$ cat config.mk
export PLATFORM = asap7
export DESIGN_NAME = sparse_serializer
export DESIGN_NICKNAME = d
export VERILOG_FILES = /design/src/rtl/sparse_serializer.sv
export SDC_FILE = /design/constraint.sdc
export NUM_CORES = 2
export LEC_CHECK = 0
export BUFFER_PORTS_ARGS = -buffer_cell BUFx2_ASAP7_75t_R
export CAP_MARGIN = 40
export CORE_AREA = 0.8 0.8 61.5 61.7
export CORNER = TC
export DETAILED_ROUTE_END_ITERATION = 6
export DIE_AREA = 0 0 62.3 62.5
export SLEW_MARGIN = 15
export SYNTH_ARGS = -nofsm -noshare
export SYNTH_HDL_FRONTEND = slang
export SYNTH_SLANG_ARGS = --single-unit
$ cat constraint.sdc
# times in ps, capacitances in fF
create_clock -name clk -period 540 [get_ports clk]
set_input_delay 108 -clock clk [delete_from_list [all_inputs] [get_ports clk]]
set_output_delay 108 -clock clk [all_outputs]
set_load 1 [all_outputs]
$ cat src/rtl/sparse_serializer.sv
// sparse_serializer: captures one compacted frame (value/column pairs plus a
// count) and replays it one pair per beat on a valid/ready stream, flagging
// the final beat. A zero-count frame yields a single empty beat with
// out_empty set so downstream framing never loses a frame boundary.
// Optional feature macro: SPARSE_SER_FRAME_ID_EN adds an 8-bit out_frame_id
// that counts completed frames (mod 256).
// W_OUT must be at least 2.
module sparse_serializer #(
  parameter int W_OUT         = 128,
  parameter int SIZE_val_DATA = 8,
  parameter int SIZE_count    = 6
) (
  input  logic                                  clk,
  input  logic                                  rst_n,
  input  logic                                  in_valid,
  output logic                                  in_ready,
  input  logic [W_OUT-1:0][SIZE_val_DATA-1:0]   in_val,
  input  logic [W_OUT-1:0][SIZE_count-1:0]      in_col,
  input  logic [SIZE_count-1:0]                 in_count,
  output logic                                  out_valid,
  input  logic                                  out_ready,
  output logic [SIZE_val_DATA-1:0]              out_val,
  output logic [SIZE_count-1:0]                 out_col,
  output logic                                  out_last,
`ifdef SPARSE_SER_FRAME_ID_EN
  output logic [7:0]                            out_frame_id,
`endif
  output logic                                  out_empty
);

  // One extra bit so a full frame (count == W_OUT) is representable.
  localparam int IDX_W = $clog2(W_OUT) + 1;
  localparam int SEL_W = $clog2(W_OUT);
  localparam int CMP_W = (SIZE_count > IDX_W) ? SIZE_count : IDX_W;

  typedef enum logic {IDLE, SEND} state_t;

  state_t                               state;
  logic [IDX_W-1:0]                     idx;
  logic [IDX_W-1:0]                     eff_count;
  logic [W_OUT-1:0][SIZE_val_DATA-1:0]  val_buf;
  logic [W_OUT-1:0][SIZE_count-1:0]     col_buf;

  logic [IDX_W-1:0]                     next_idx;
  logic [SEL_W-1:0]                     next_sel;
  logic [IDX_W-1:0]                     cap_count;
  logic                                 capture;
  logic                                 beat_xfer;

  // Clamp the requested entry count to the capture array depth.
  function automatic logic [IDX_W-1:0] sat_count(input logic [SIZE_count-1:0] cnt);
    logic [CMP_W-1:0] wide;
    wide = CMP_W'(cnt);
    if (wide > CMP_W'(W_OUT)) return IDX_W'(W_OUT);
    return IDX_W'(wide);
  endfunction

  assign next_idx  = idx + IDX_W'(1);
  // Only consulted while next_idx < eff_count <= W_OUT, so the top bit is zero.
  assign next_sel  = next_idx[SEL_W-1:0];
  assign cap_count = sat_count(in_count);
  assign capture   = (state == IDLE) && in_valid && in_ready;
  assign beat_xfer = out_valid && out_ready;

  // Frame buffer: loaded only on the capture cycle, untouched during SEND.
  always_ff @(posedge clk) begin
    if (capture) begin
      val_buf <= in_val;
      col_buf <= in_col;
    end
  end

  // Control FSM with registered handshake and beat outputs.
  always_ff @(posedge clk) begin
    if (!rst_n) begin
      state     <= IDLE;
      idx       <= '0;
      eff_count <= '0;
      in_ready  <= 1'b0;
      out_valid <= 1'b0;
      out_val   <= '0;
      out_col   <= '0;
      out_last  <= 1'b0;
      out_empty <= 1'b0;
    end else begin
      case (state)
        IDLE: begin
          in_ready <= 1'b1;
          if (capture) begin
            state     <= SEND;
            in_ready  <= 1'b0;
            idx       <= '0;
            eff_count <= cap_count;
            out_valid <= 1'b1;
            // Entry 0 is taken straight from the inputs so it appears one
            // cycle after capture.
            if (cap_count == '0) begin
              out_val   <= '0;
              out_col   <= '0;
              out_last  <= 1'b1;
              out_empty <= 1'b1;
            end else begin
              out_val   <= in_val[0];
              out_col   <= in_col[0];
              out_last  <= (cap_count == IDX_W'(1));
              out_empty <= 1'b0;
            end
          end
        end
        SEND: begin
          if (beat_xfer) begin
            if (out_last) begin
              state     <= IDLE;
              in_ready  <= 1'b1;
              out_valid <= 1'b0;
              out_last  <= 1'b0;
              out_empty <= 1'b0;
            end else begin
              idx      <= next_idx;
              out_val  <= val_buf[next_sel];
              out_col  <= col_buf[next_sel];
              out_last <= (next_idx == eff_count - IDX_W'(1));
            end
          end
        end
        default: state <= IDLE;
      endcase
    end
  end

`ifdef SPARSE_SER_FRAME_ID_EN
  // Frame counter advances on each last-beat transfer.
  always_ff @(posedge clk) begin
    if (!rst_n) begin
      out_frame_id <= '0;
    end else if (beat_xfer && out_last) begin
      out_frame_id <= out_frame_id + 8'd1;
    end
  end
`endif

endmodule

==> run metrics <==
synthesized net count 9,979; number of global-route vias before repair 88.4k; P&R area growth vs syn 34.7%; Leakage 1370 nW; H-Tree Depth 3; worst-skew pair later-pin latency 131 ps; sequential fraction of the synthesis area 46.9%; number of distinct library cells after synthesis 45; Slew HR -23.6%; crit share post-route 103%; fin. max-slew vios 166; critical-path cell list BUFx3 -> BUFx6f -> OR2x2 -> AO221x1 -> OR3x1 -> AO221x1 -> OR2x2 -> AO32x1 -> OR5x1 -> OAI21x1; CTS resizes 0; Final Hold Viols 0; n_diodes 0; total routed wirelength 46.9 mm; total number of vias 102k; Slowest cell on crit path DFFHQNx3; Least-Margin Pin Slew 395 ps; Hold Crit Start in_val[1008]; core area 3680 µm²; failing checks max-slew violations, negative setup slack; CTS Buf Count 107; DP Worst Slack 16.2 ps; part of the power in registers 50.4%; Crit. Startpoint idx[1]$_SDFFE_PN0P_; fraction of layout cells with a size suffix above 1 50.1%; # IOs 1,820; Setup CP Type flop to flop; Root Driver BUFx16f; CTS tree built; Final nets 14.2k; die area 3890 µm²; switching component of the power 5.46 mW; PwrDens 12,500 nW/µm²; Final WS setup -16.6 ps; IR drop worst, VDD 4.71 mV; Setup Skew 19.6 ps; switch share 28.7%; P_int 13.6 mW; FF-to-FF Start idx[1]$_SDFFE_PN0P_; Final ANT Viol Nets 0; Startpoint Class flop; Worst-path clk slew 18 ps; global-route wire length before repair 61.5 mm; CP required 643 ps; DR vias/cell 7.77; Final min period 557 ps; DRC viols 0; CP Capture Type flop; clock tree buffer depth 4; top_reg_cell synth DFFHQNx1; # rows 225; Async SR Flop Fraction 0%; placed cells 10.2k; mean area per synthesized cell 0.139 µm²; largest stage delay on the critical path 85 ps; WL M4 5.50 mm; Die Width 62.3 µm; post-DP HPWL 34.9 mm; Initial DRC Count 2,869; yosys warns 1; RePlAce Congestion 0.625; synthesis-stage register bit count 1,825; routed wl M3 22.5 mm; clock sink total 1,825; initial core utilization 30.8%; combinational share of power 29.1%; # port buffers 1,819; first drt pass iteration count 5; non-filler instance count after layout 13.2k; largest net degree at the start of global routing 286; Clock Power Share 20.5%; hold crit path type input port to flop; wire length on M2 16.8 mm; maxcap violations 0; GRT Residual Overflow 0; cell count after synthesis 8,177; endpoints failing setup 4; height of the die 62.5 µm; Post-Syn Area 1140 µm²; Worst Path Arrival 660 ps; maximum clock rate 1800 MHz; gr usage total 13.5%; DR top layer M7; CP max FO 75; drt wl/cell 3.56 µm; status complete, but fails checks
[per-layer routing]
| metal | vias up | GRT usage, % |
|---|---|---|
| M1 | 37200 | - |
| M2 | 55300 | 29.5 |
| M3 | 8299 | 27.7 |
| M4 | 1487 | 5.03 |
| M5 | 12 | 3.59 |
| M6 | 4 | 0 |
| M7 | - | 0 |
[critical path, delay by kind of cell (launching register included)]
family / cells / cell delay, ps
and+or+nand+nor: 4 / 168
buffers and inverters: 2 / 70
DFF: 1 / 85
AOI/OAI and AO/OA: 4 / 130
[sequential cells by signal, summed over array words and instances, names as in the netlist]
| name | flops |
|---|---|
| out_col | 6 |
| out_valid | 1 |
| state | 1 |
| out_empty | 1 |
| idx | 8 |
| in_ready | 1 |
| eff_count | 6 |
| val_buf | 1024 |
| out_val | 8 |
| out_last | 1 |
| col_buf | 768 |
[cell type report]
class                      instances  area, µm²
fill                           16500       2150
tap                              677       19.7
inverter                          38       1.75
clock inverter                    38       6.18
sequential                      1825        532
clock buffer                     154       55.2
multi-input combinational       5622        550
timing repair buffer            4812        364
[worst paths after layout]
path	end	slack, ps	cells past startpoint
worst max register to register	out_val[4]$_SDFFE_PN0P_	-17	10
worst min-delay path	val_buf[1008]$_DFFE_PP_	10	2
worst max-delay path	out_val[4]$_SDFFE_PN0P_	-17	10
worst min register to register	out_val[7]$_SDFFE_PN0P_	63	1
[cell families (layout without fill, tap and decap cells)]
family / count (synthesis) / after routing / share of synthesized area (%)
AO/OA/AOI/OAI: 3105 / 3105 / 28.8
XOR/XNOR: 18 / 18 / 0.257
buffers and inverters: 730 / 5042 / 4.70
flip-flops: 1825 / 1825 / 46.9
AND/OR/NAND/NOR: 2499 / 2499 / 19.4
[cell usage after synthesis (34+ instances only)]
cell	count	area [µm²]
AND2x2	188	16.4
AND3x1	95	8.31
AO21x1	1929	169
AO221x1	172	25.1
AO222x2	184	32.2
AO22x1	75	9.84
AO32x1	38	4.43
BUFx2	647	47.2
BUFx3	37	3.24
DFFHQNx1	1825	532
INVx1	36	1.57
NOR2x1	1824	160
OA211x2	66	7.70
OA21x2	369	37.7
OA222x2	34	5.95
OA22x2	147	21.4
OR2x2	200	17.5
OR3x1	112	9.80
[what timing repair did]
item,CTS,global route
setup buffers,0,2
setup endpoints to repair,0,5
hold buffers,2076,706
endpoints found under the hold margin,1797,706
[layout by cell type, fill, tap and decap left out, types with 11 or more instances in the layout]
cell / instances
AND2x2: 188
AND3x1: 94
AND4x1: 16
AO21x1: 1929
AO221x1: 172
AO222x2: 184
AO22x1: 75
AO32x1: 38
AOI21x1: 12
BUFx10: 35
BUFx16f: 11
BUFx2: 4612
BUFx24: 118
BUFx3: 112
BUFx6f: 69
DFFHQNx1: 1822
INVx1: 36
INVx3: 12
NAND2x1: 29
NOR2x1: 1824
OA211x2: 66
OA21x2: 369
OA222x2: 34
OA22x2: 147
OA31x2: 14
OA33x2: 12
OAI21x1: 25
OAI22x1: 11
OR2x2: 200
OR3x1: 112
OR4x1: 16
XNOR2x2: 13
[power by group through the flow]
stage,Sequential [mW],Combinational (mW),Clock [mW]
global placement,9.72,5.06,0
CTS,9.57,5.40,3.91
finish,9.59,5.54,3.91
floorplan,9.34,4.43,0
global route,9.68,5.78,4.03
detailed placement,9.71,5.10,0
[metrics by stage]
| stage | instance area [µm²] | util, % | TNS (ps) | hold slack [ps] | power, mW |
|---|---|---|---|---|---|
| 6_report | 1530 | 41.5 | -43.3 | 9.85 | 19.0 |
| 4_1_cts | 1480 | 40.0 | 0 | -20.5 | 18.9 |
| 5_1_grt | 1530 | 41.5 | -5.34 | -0.0204 | 19.5 |
| 2_1_floorplan | 1140 | - | 0 | 59.0 | 13.8 |
| 3_3_place_gp | 1260 | 34.2 | 0 | 62.5 | 14.8 |
| 3_5_place_dp | 1260 | 34.3 | 0 | 63.5 | 14.8 |
No activity file was read; power rests on OpenSTA's default activity.
